===== src/rtl/keypad_scan_controller.sv =====
// 4x4 matrix keypad scanner: rotates a one-hot row drive, debounces one key at a time and
// reports each accepted press once, shifting it into a two-digit display register.
module keypad_scan_controller #(
  parameter int unsigned SCAN_DIV        = 4096,
  parameter int unsigned DEBOUNCE_CYCLES = 480000
) (
  input  logic       clk,
  input  logic       reset,
  input  logic [3:0] col_sync,
  output logic [3:0] r_sel,
  output logic [3:0] key_code,
  output logic       key_valid,
  output logic [3:0] left,
  output logic [3:0] right
);

  localparam int unsigned ScanW = $clog2(SCAN_DIV);
  localparam int unsigned DbW   = $clog2(DEBOUNCE_CYCLES);

  localparam logic [ScanW-1:0] ScanLast = ScanW'(SCAN_DIV - 1);
  localparam logic [DbW-1:0]   DbLast   = DbW'(DEBOUNCE_CYCLES - 1);

  typedef enum logic [1:0] {
    StScan,
    StDebounce,
    StHeld,
    StRelease
  } state_e;

  state_e           state_q, state_d;
  logic [ScanW-1:0] scan_cnt_q, scan_cnt_d;
  logic [DbW-1:0]   db_cnt_q, db_cnt_d;
  logic [1:0]       row_q, row_d;
  logic [3:0]       r_sel_q, r_sel_d;
  logic [3:0]       col_q, col_d;
  logic [3:0]       key_code_q, key_code_d;
  logic             key_valid_q, key_valid_d;
  logic [3:0]       left_q, left_d;
  logic [3:0]       right_q, right_d;

  logic             col_single;
  logic [3:0]       lookup_code;

  // (row, col) -> hex legend printed on the keypad
  function automatic logic [3:0] key_lookup(input logic [1:0] row, input logic [3:0] col);
    logic [1:0] c;
    logic [3:0] code;
    case (col)
      4'b0001: c = 2'd0;
      4'b0010: c = 2'd1;
      4'b0100: c = 2'd2;
      4'b1000: c = 2'd3;
      default: c = 2'd0;
    endcase
    case ({row, c})
      4'h0:    code = 4'h1;
      4'h1:    code = 4'h2;
      4'h2:    code = 4'h3;
      4'h3:    code = 4'hA;
      4'h4:    code = 4'h4;
      4'h5:    code = 4'h5;
      4'h6:    code = 4'h6;
      4'h7:    code = 4'hB;
      4'h8:    code = 4'h7;
      4'h9:    code = 4'h8;
      4'hA:    code = 4'h9;
      4'hB:    code = 4'hC;
      4'hC:    code = 4'hE;
      4'hD:    code = 4'h0;
      4'hE:    code = 4'hF;
      default: code = 4'hD;
    endcase
    return code;
  endfunction

  // Chords (several columns at once) are ambiguous and deliberately ignored.
  assign col_single  = (col_sync != 4'b0000) && ((col_sync & (col_sync - 4'd1)) == 4'b0000);
  assign lookup_code = key_lookup(row_q, col_q);

  always_comb begin
    state_d     = state_q;
    scan_cnt_d  = scan_cnt_q;
    db_cnt_d    = db_cnt_q;
    row_d       = row_q;
    col_d       = col_q;
    key_code_d  = key_code_q;
    key_valid_d = 1'b0;
    left_d      = left_q;
    right_d     = right_q;

    unique case (state_q)
      StScan: begin
        if (col_single) begin
          col_d    = col_sync;
          db_cnt_d = '0;
          state_d  = StDebounce;
        end else if (scan_cnt_q == ScanLast) begin
          scan_cnt_d = '0;
          row_d      = row_q + 2'd1;
        end else begin
          scan_cnt_d = scan_cnt_q + 1'b1;
        end
      end

      StDebounce: begin
        if (col_sync != col_q) begin
          // Bounce: retry the same row with a full dwell.
          scan_cnt_d = '0;
          state_d    = StScan;
        end else if (db_cnt_q == DbLast) begin
          db_cnt_d    = '0;
          key_valid_d = 1'b1;
          key_code_d  = lookup_code;
          left_d      = right_q;
          right_d     = lookup_code;
          state_d     = StHeld;
        end else begin
          db_cnt_d = db_cnt_q + 1'b1;
        end
      end

      StHeld: begin
        if (col_sync == 4'b0000) begin
          db_cnt_d = '0;
          state_d  = StRelease;
        end
      end

      StRelease: begin
        if (col_sync != 4'b0000) begin
          state_d = StHeld;
        end else if (db_cnt_q == DbLast) begin
          db_cnt_d   = '0;
          scan_cnt_d = '0;
          row_d      = row_q + 2'd1;
          state_d    = StScan;
        end else begin
          db_cnt_d = db_cnt_q + 1'b1;
        end
      end

      default: state_d = StScan;
    endcase

    r_sel_d = 4'b0001 << row_d;
  end

  always_ff @(posedge clk or posedge reset) begin
    if (reset) begin
      state_q     <= StScan;
      scan_cnt_q  <= '0;
      db_cnt_q    <= '0;
      row_q       <= 2'd0;
      r_sel_q     <= 4'b0001;
      col_q       <= 4'b0000;
      key_code_q  <= 4'h0;
      key_valid_q <= 1'b0;
      left_q      <= 4'h0;
      right_q     <= 4'h0;
    end else begin
      state_q     <= state_d;
      scan_cnt_q  <= scan_cnt_d;
      db_cnt_q    <= db_cnt_d;
      row_q       <= row_d;
      r_sel_q     <= r_sel_d;
      col_q       <= col_d;
      key_code_q  <= key_code_d;
      key_valid_q <= key_valid_d;
      left_q      <= left_d;
      right_q     <= right_d;
    end
  end

  assign r_sel     = r_sel_q;
  assign key_code  = key_code_q;
  assign key_valid = key_valid_q;
  assign left      = left_q;
  assign right     = right_q;

endmodule


===== config.mk =====
export PLATFORM = ihp-sg13g2
export DESIGN_NAME = keypad_scan_controller
export DESIGN_NICKNAME = d
export VERILOG_FILES = /design/src/rtl/keypad_scan_controller.sv
export SDC_FILE = /design/constraint.sdc
export NUM_CORES = 1
export LEC_CHECK = 0
export CAP_MARGIN = 20
export CORE_UTILIZATION = 56
export DETAILED_ROUTE_END_ITERATION = 8
export DONT_BUFFER_PORTS = 1
export PLACE_DENSITY = 0.77
export SYNTH_ARGS = -nofsm -noshare
export SYNTH_HDL_FRONTEND = slang
export SYNTH_SLANG_ARGS = --single-unit

===== constraint.sdc =====
create_clock -name clk -period 1.28 [get_ports clk]
set_input_delay 0.064 -clock clk [delete_from_list [all_inputs] [get_ports clk]]
set_output_delay 0.064 -clock clk [all_outputs]
set_load 0.005 [all_outputs]

Word-level counts from Yosys, hierarchy flattened

Memory sizes are Yosys's and may differ from the RTL's. A register that Yosys moved wholly into a read port is not among the register bits.
Cells that the tools add are included.
W data, S select, Z words.

Word-level logic and storage cells: 73
Register bits after elaboration: 48
RAM bits: 0
Memory bits (read-only): 64
Bits in latches: 0
Output and inout port bits: 17
Memories: 1
Input port bits: 6

Muxes and demuxes: 28
Bitwise operators: 2
Multipliers: 0
Eq/ne operators: 18
Reduce and logical (&&, ||, !) cells: 11
$add $sub $neg: 4
Order comparisons: 0
Div/mod/pow operators: 0
Shift operators: 1

Memory list:

| memory           | words | width | rd ports | clocked after Yosys merged registers in | wr ports | RTL line | RTL |
|---|---|---|---|---|---|---|---|
| (name not given) | 16    | 4     | 1        | 1                                       | 0        | 55       | `case ({row, c})` |

Operators by type and width:

| cell                    | count |
|---|---|
| $mux W19                | 5 |
| $pmux W19 S4            | 1 |
| $mux W12                | 5 |
| $pmux W12 S3            | 1 |
| $mux W2                 | 10 |
| $add A19 B1 Y19 const B | 1 |
| $eq A19 B19 Y1 const B  | 1 |
| $ne A2 B2 Y1 const B    | 7 |
| $add A12 B1 Y12 const B | 1 |
| $eq A12 B12 Y1 const B  | 1 |
| $logic_not A4 Y1        | 2 |
| $pmux W2 S4             | 1 |
| $reduce_and A4 Y1       | 2 |
| $ne A3 B3 Y1 const B    | 2 |
| $pmux W2 S3             | 1 |
| $reduce_and A5 Y1       | 1 |
| $and A4 B4 Y4           | 1 |
| $eq A2 B2 Y1 const B    | 2 |
| $eq A4 B2 Y1 const B    | 1 |
| $eq A4 B3 Y1 const B    | 1 |
| $eq A4 B4 Y1 const B    | 1 |
| $ne A4 B4 Y1            | 1 |
| $pmux W2 S2             | 1 |
| $reduce_bool A4 Y1      | 1 |
| 11 further kinds        | 13 |

Logic depth before layout (Yosys ltp)

Gate-level depths: netlist of run 1.

Word-level depth: 7
Depth in mapped cells: 9

Worst setup path after synthesis of run 1

OpenSTA, ideal clock, no wires.

Kind: register -> register
From: register db_cnt_q[0]
To: register scan_cnt_q[2]
Required time: 1.154 ns
Stages on the path, launching flop included: 9
Arrival time: 1.131 ns
Setup time: 0.126 ns
Setup slack: 0.023 ns
Buffers on the path: 2
Path through: dfrbpq_1 > nand3_1 > nor4_1 > nand4_1 > and3_1 > buf_2 > buf_4 > o21ai_1 > o21ai_1

Word-level cells in the longest chain between the ends: 3

Ends and longest elaborated chain:

| element                            | RTL line | RTL |
|---|---|---|
| start, declared                    | 32       | `logic [DbW-1:0] db_cnt_q, db_cnt_d;` |
| start signal, assigned             | 163      | `db_cnt_q <= db_cnt_d;` |
| $eq A19 B19 Y1                     | 132      | `end else if (db_cnt_q == DbLast) begin` |
| $ne A2 B2 Y1 (no source line)      | --       |  |
| $reduce_and A5 Y1 (no source line) | --       |  |
| end signal, assigned               | 162      | `scan_cnt_q <= scan_cnt_d;` |
| end, declared                      | 31       | `logic [ScanW-1:0] scan_cnt_q, scan_cnt_d;` |

No other way between the ends.
A chain may end at the register's enable or synchronous reset.

Worst setup path in the final report of run 1

From: register db_cnt_q[18]
To: register scan_cnt_q[9]

Same word-level chain as after synthesis.

==> results.md, run 1 <==
- Maximum VDD drop: roughly 0.0053 V
- Finished Cell Area: 6130 um^2
- Power per Cell Area: approximately 860 nW/um^2
- Dpl hpwl: 6720 um
- Worst EP required: 1390 ps
- Vias in the first global route: around 2500
- Core Area: a little over 9000 um^2
- Clock skew: 5.93 ps
- Fmax: 790 MHz
- Die Height: around 130 um
- Slew Limit Fails: 0
- Post-route minimum period: ~1300 ps
- Top-area cell type share of the netlist area: just under 50%
- Post-synthesis cell area: roughly 5300 um^2
- DRC errors left: 0
- Final period utilization: between 90 and 100%
- FF-to-FF path depth: 7
- Syn Nets: 343
- Largest net degree at the start of global routing: 9
- GRT Overall Usage: 7.30%
- R2R setup slack: 10 ps
- FF-to-FF End: scan_cnt_q[9]
- Min Hold Slack: 39.6 ps
- H-tree Lvls: 3
- Final Setup Violations: 0
- Top-count cell post-synth: dfrbpq_1
- Via count: 2646
- Fin util: 67.3%
- Leak Pwr: 0.220 uW
- Commonest cells post-synth: 52 x dfrbpq_1, 45 x o21ai_1, 36 x nand2_1, 30 x nand3_1, 25 x nor2_1
- Share of layout cells above drive strength 1: between 10% and 20%
- Worst EP arrival: 1380 ps
- Root buffer cell: buf_4
- Starting Density: between 50% and 60%
- Average size of a mapped cell: approximately 16 um^2
- DR vias/cell: 6.29
- Seq/Total Area, Yosys: 48.1%
- Area Overhead vs Synth: 15.9%
- Syn Inst Count: roughly 340
- Yosys top cell by area: dfrbpq_1
- Final GP Congestion: 0.436
- Placed inst area: 5650 um^2
- Initial antenna violation count: 0
- Number of nets with antenna violations after routing: 0
- FF-to-FF Start: db_cnt_q[18]
- N_diodes: 0
- Hold Fails Final Rpt: 0
- Top FF cell, synth: dfrbpq_1
- I/O Buffers: 0
- First-pass GRT wire length: 14800 um
- Synthesized flop and latch total: between 50 and 60
- Die W: 132 um
- Max_cap viols: 0
- Crit-path slowest cell: dfrbpq_1
- Drt first pass iters: 4
- Synth top area cells: dfrbpq_1 48%, o21ai_1 7.7%, nand3_1 5.1%
- Worst Hold Class: primary input to async pin
- Worst Path Max Fanout: 6
- Nets@finish: 425
- Clock Sink Count: 52
- RSZ-0062 raised after global routing: yes
- Critical Path, Cell by Cell: nand3b_1, nor4_2, nand4_1, and3_2, buf_8, o21ai_1, o21ai_1
- CP most frequent cell: o21ai_1
- CTS tree: built
- # Taps: 0
- Row cnt: 25
- Worst Setup Path Type: register to register
- YS warnings: 1
- Final WL: approximately 9000 um
- Post-synthesis cell type count: 32
- Wire length per cell: about 22 um
- CP startpoint: db_cnt_q[18]
- I/O pin total: 23
- Die area: 17500 um^2
- Max-fanout violation count: 0
- Num CTS Buffers: 9
- Worst skew pair latency: 230 ps
- CP Launch Type: register
- 1st-iter DRT viols: 216
- CTS clk-pin slew, worst paths: 50 ps
- Status: complete, no violations
- Slew headroom: 90.7%
- Pwr Total: approximately 5300 uW
- Maximum clock path buffer count: 2
- Total grt overflow: 0
- Least-Margin Pin Slew: 234 ps
- CP endpoint kind: register
- CP peak stage delay: 200 ps
-- cell families (layout without fill, tap and decap cells) --
kind of cell,count (synthesis),count (layout),synth area share [%]
AND/OR/NAND/NOR,160,160,27.9
AO/OA/AOI/OAI,70,70,12.5
XOR/XNOR,12,12,3.29
buffers and inverters,32,116,4.35
flip-flops,52,52,48.1
multiplexers,11,11,3.77
-- critical path, delay by kind of cell (launching register included) --
kind,cells,cell delay [ps]
AOI/OAI and AO/OA,2,180
buffers and inverters,1,90
DFF,1,200
and+or+nand+nor,4,670
-- flip-flops by register name (all words and copies together), names as in the netlist --
name        flops
left            4
state_q         2
key_valid       1
col_q           4
right           4
db_cnt_q       19
r_sel           4
row_q           2
scan_cnt_q     12
-- per-layer routing --
metal | global-route usage, % | share of wire, % | up-vias | wire (um)
Metal5 | 0 | 0 | - | 0
Metal4 | 0 | 3.4 | 0 | 316
Metal3 | 11.1 | 43 | 66 | 3970
Metal2 | 19.1 | 54 | 1189 | 4960
Metal1 | - | - | 1391 | -
-- layout by cell type (no fill, tap or decap), types with 11 or more instances in the layout --
master | synthesis | routed
nand4_1 | 11 | 11
dfrbpq_1 | 52 | 46
mux2_1 | 11 | 11
a21oi_1 | 16 | 16
nand2_1 | 36 | 35
inv_1 | 13 | 17
buf_1 | 13 | 67
buf_2 | 4 | 13
nor2_1 | 25 | 23
nand3_1 | 30 | 30
o21ai_1 | 45 | 45
-- cell type report --
| cell class | instances | area, um^2 |
|---|---|---|
| clock buffers | 9 | 131 |
| clock inverters | 4 | 21.8 |
| fillers | 435 | 2980 |
| inverters | 13 | 70.8 |
| multi-input cells | 253 | 2550 |
| flip-flops and latches | 52 | 2560 |
| repair buffers | 90 | 802 |
-- stage by stage --
step,setup TNS [ps],setup slack (ps),std cells
after global placement,-51.6,-18.0,384
after detailed placement,-406,-74.5,384
final,0,13.6,421
after floorplan,0,23.1,337
after global routing,-1470,-104,421
after CTS,0,2.89,407
-- what timing repair did --
action	in CTS	in global routing
gates cloned	0	0
hold buffers	4	0
setup endpoints to repair	19	44
gates resized for setup	4	23
endpoints found under the hold margin	4	0
setup buffers	6	14
pin swaps	5	22
-- how the worst max path moves through the flow --
stage,to,cells past startpoint
6_report,scan_cnt_q[9],7
5_1_grt,scan_cnt_q[9],7
3_3_place_gp,db_cnt_q[18],6
3_5_place_dp,scan_cnt_q[9],7
4_1_cts,db_cnt_q[18],6
2_1_floorplan,scan_cnt_q[2],8
-- report_power, final --
| group | total [uW] | switching (uW) | internal, uW |
|---|---|---|---|
| Clock | 611 | 342 | 269 |
| Combinational | 1900 | 1090 | 810 |
| Sequential | 2780 | 129 | 2650 |
Note: power is estimated with default switching activity, not from simulation.
==> run 2: changes to the inputs <==
--- a/config.mk
+++ b/config.mk
@@ -6,10 +6,11 @@
 export NUM_CORES = 1
 export LEC_CHECK = 0
 export CAP_MARGIN = 20
-export CORE_UTILIZATION = 56
+export CORE_UTILIZATION = 58
+export CTS_BUF_LIST = sg13g2_buf_8
 export DETAILED_ROUTE_END_ITERATION = 8
 export DONT_BUFFER_PORTS = 1
-export PLACE_DENSITY = 0.77
+export PLACE_DENSITY_LB_ADDON = 0.2
 export SYNTH_ARGS = -nofsm -noshare
 export SYNTH_HDL_FRONTEND = slang
 export SYNTH_SLANG_ARGS = --single-unit
==> run 2 against run 1 <==
The flow now finishes with violations (negative setup slack). Fmax is 4.7% lower. Global-route usage is 0.41 points higher. Clock skew is 3.0 ps lower. Sequential share of layout area is 0.99 points lower. Sequential cell count stayed put. Critical path type unchanged. Critical endpoint is now r_sel[1]. Highest routed layer unchanged.
==> results.md, run 2 (synthesized netlist as in run 1, its figures left out) <==
- Core Area: 8620 um^2 (was 9120 um^2)
- Slew Limit Fails: 0 (unchanged)
- I/O pin total: 23 (unchanged)
- I/O Buffers: 0 (unchanged)
- CTS tree: built (unchanged)
- Vias in the first global route: 2632 (was 2523)
- Die area: 17000 um^2 (was 17500 um^2)
- 1st-iter DRT viols: 243 (was 216)
- Max-fanout violation count: 0 (unchanged)
- Worst Hold Class: primary input to register (was primary input to async pin)
- Status: finished, violations left (was complete, no violations)
- Largest registers: db_cnt_q x19, scan_cnt_q x12 (unchanged)
- Worst skew pair latency: 170 ps (was 230 ps)
- CP endpoint kind: register (unchanged)
- R2R setup slack: -50 ps (was 10 ps)
- GRT Overall Usage: 7.70% (was 7.30%)
- Starting Density: 61.4% (was 58.0%)
- Top reg by flops: db_cnt_q (unchanged)
- Wire length per cell: 22.7 um (was 22.0 um)
- Post-route minimum period: 1330 ps (was 1270 ps)
- Clock skew: 2.92 ps (was 5.93 ps)
- Drt first pass iters: 4 (unchanged)
- Maximum VDD drop: 0.00749 V (was 0.00529 V)
- DR vias/cell: 6.48 (was 6.29)
- Row cnt: 24 (was 25)
- Area Overhead vs Synth: 18.7% (was 15.9%)
- Slew headroom: 91.1% (was 90.7%)
- Fin util: 72.9% (was 67.3%)
- Nets@finish: 428 (was 425)
- CTS clk-pin slew, worst paths: 30 ps (was 50 ps)
- Setup WS post-layout: -49.1 ps (was 13.6 ps)
- Worst EP arrival: 1380 ps (about the same)
- Worst Setup Path Type: register to register (unchanged)
- Max_cap viols: 0 (unchanged)
- Maximum clock path buffer count: 2 (unchanged)
- Die Height: 131 um (was 132 um)
- Via count: 2746 (was 2646)
- Fin cells: 424 (was 421)
- Least-Margin Pin Slew: 223 ps (was 234 ps)
- CP peak stage delay: 190 ps (was 200 ps)
- RSZ-0062 raised after global routing: yes (unchanged)
- Top cell family by delay on the critical path: simple AND/OR/NAND/NOR gates (unchanged)
- Worst slack, placed: -103 ps (was -74.5 ps)
- Die W: 131 um (was 132 um)
- Initial antenna violation count: 0 (unchanged)
- Leak Pwr: 0.186 uW (was 0.220 uW)
- Root buffer cell: buf_8 (was buf_4)
- CP Buf/Inv Count: 3 (was 1)
- Most frequent cells in the layout: 65 x buf_1, 46 x dfrbpq_1, 45 x o21ai_1 (was 67 x buf_1, 46 x dfrbpq_1, 45 x o21ai_1)
- Num CTS Buffers: 9 (unchanged)
- Power per Cell Area: 904 nW/um^2 (was 863 nW/um^2)
- Crit-path slowest cell: dfrbpq_1 (unchanged)
- CP Launch Type: register (unchanged)
- Worst EP required: 1330 ps (was 1390 ps)
- Max reg flops: 19 (unchanged)
- Share of layout cells above drive strength 1: 13.9% (was 11.4%)
- Worst Path Max Fanout: 4 (was 6)
- Critical Path, Cell by Cell: inv_1, nor4_2, nand4_1, buf_1, o21ai_1, buf_2, xor2_1, and2_1 (was nand3b_1, nor4_2, nand4_1, and3_2, buf_8, o21ai_1, o21ai_1)
- Final WL: 9610 um (was 9250 um)
- Final GP Congestion: 0.480 (was 0.436)
- Final Setup Violations: 4 (was 0)
- DRC errors left: 0 (unchanged)
- Violated checks: negative setup slack
- Number of filler cells placed in the layout: 380 (was 435)
- Hold Fails Final Rpt: 0 (unchanged)
- Largest net degree at the start of global routing: 9 (unchanged)
- Clock Sink Count: 52 (unchanged)
- TNS Setup: -118 ps (was 0 ps)
- Total grt overflow: 0 (unchanged)
- First-pass GRT wire length: 15500 um (was 14800 um)
- Final period utilization: 104% (was 98.9%)
- Dpl hpwl: 6830 um (was 6720 um)
- Fmax: 752 MHz (was 790 MHz)
- Number of nets with antenna violations after routing: 0 (unchanged)
- N_diodes: 0 (unchanged)
- # Taps: 0 (unchanged)
- Most common cell after layout, fill and taps aside: buf_1 (unchanged)
- H-tree Lvls: 3 (unchanged)
- Inst Count DP: 386 (was 384)
-- run 2: power by group --
part	switching, uW	internal (uW)	total (uW)
Combinational	1140	830	1970
Clock	392	527	919
Sequential	136	2660	2800
Total	1660	4020	5680
-- run 2: timing repair --
| action | CTS | global route |
|---|---|---|
| pin swaps | 4 | 20 |
| hold endpoints to repair | 3 | 0 |
| hold buffers | 3 | 0 |
| resized for setup | 4 | 30 |
| setup buffers | 4 | 18 |
| endpoints found under the setup margin | 18 | 43 |
-- run 2: per-stage QoR --
stage,hold WS (ps),power [uW],cell area [um^2]
after floorplan,160,3920,5290
after global placement,167,4460,5690
after detailed placement,170,4510,5690
after CTS,16.7,5450,6030
after global routing,17.5,5990,6280
final,26.3,5680,6280
-- run 2: final timing paths --
path / end / from / cells after the start
max: r_sel[1] / db_cnt_q[17] / 8
min reg2reg: scan_cnt_q[9] / scan_cnt_q[9] / 1
max in group asynchronous: scan_cnt_q[8] / reset / 3
min in group asynchronous: key_valid / reset / 1
min: col_q[2] / col_sync[2] / 1
max reg2reg: r_sel[1] / db_cnt_q[17] / 8
-- run 2: per-layer routing --
layer / track usage (%) / up-vias / routed length [um]
Metal1: - / 1397 / -
Metal2: 20.4 / 1257 / 5010
Metal3: 11.5 / 92 / 4100
Metal4: 0.0822 / 0 / 494
Metal5: 0 / - / 0
-- run 2: final cells by class --
class | instances | area (um^2) | share of cell area [%]
Multi-Input combinational cell | 253 | 2580 | 41.1
Timing Repair Buffer | 93 | 836 | 13.3
Clock inverter | 4 | 21.8 | 0.347
Clock buffer | 9 | 212 | 3.38
Inverter | 13 | 70.8 | 1.13
Sequential cell | 52 | 2560 | 40.7
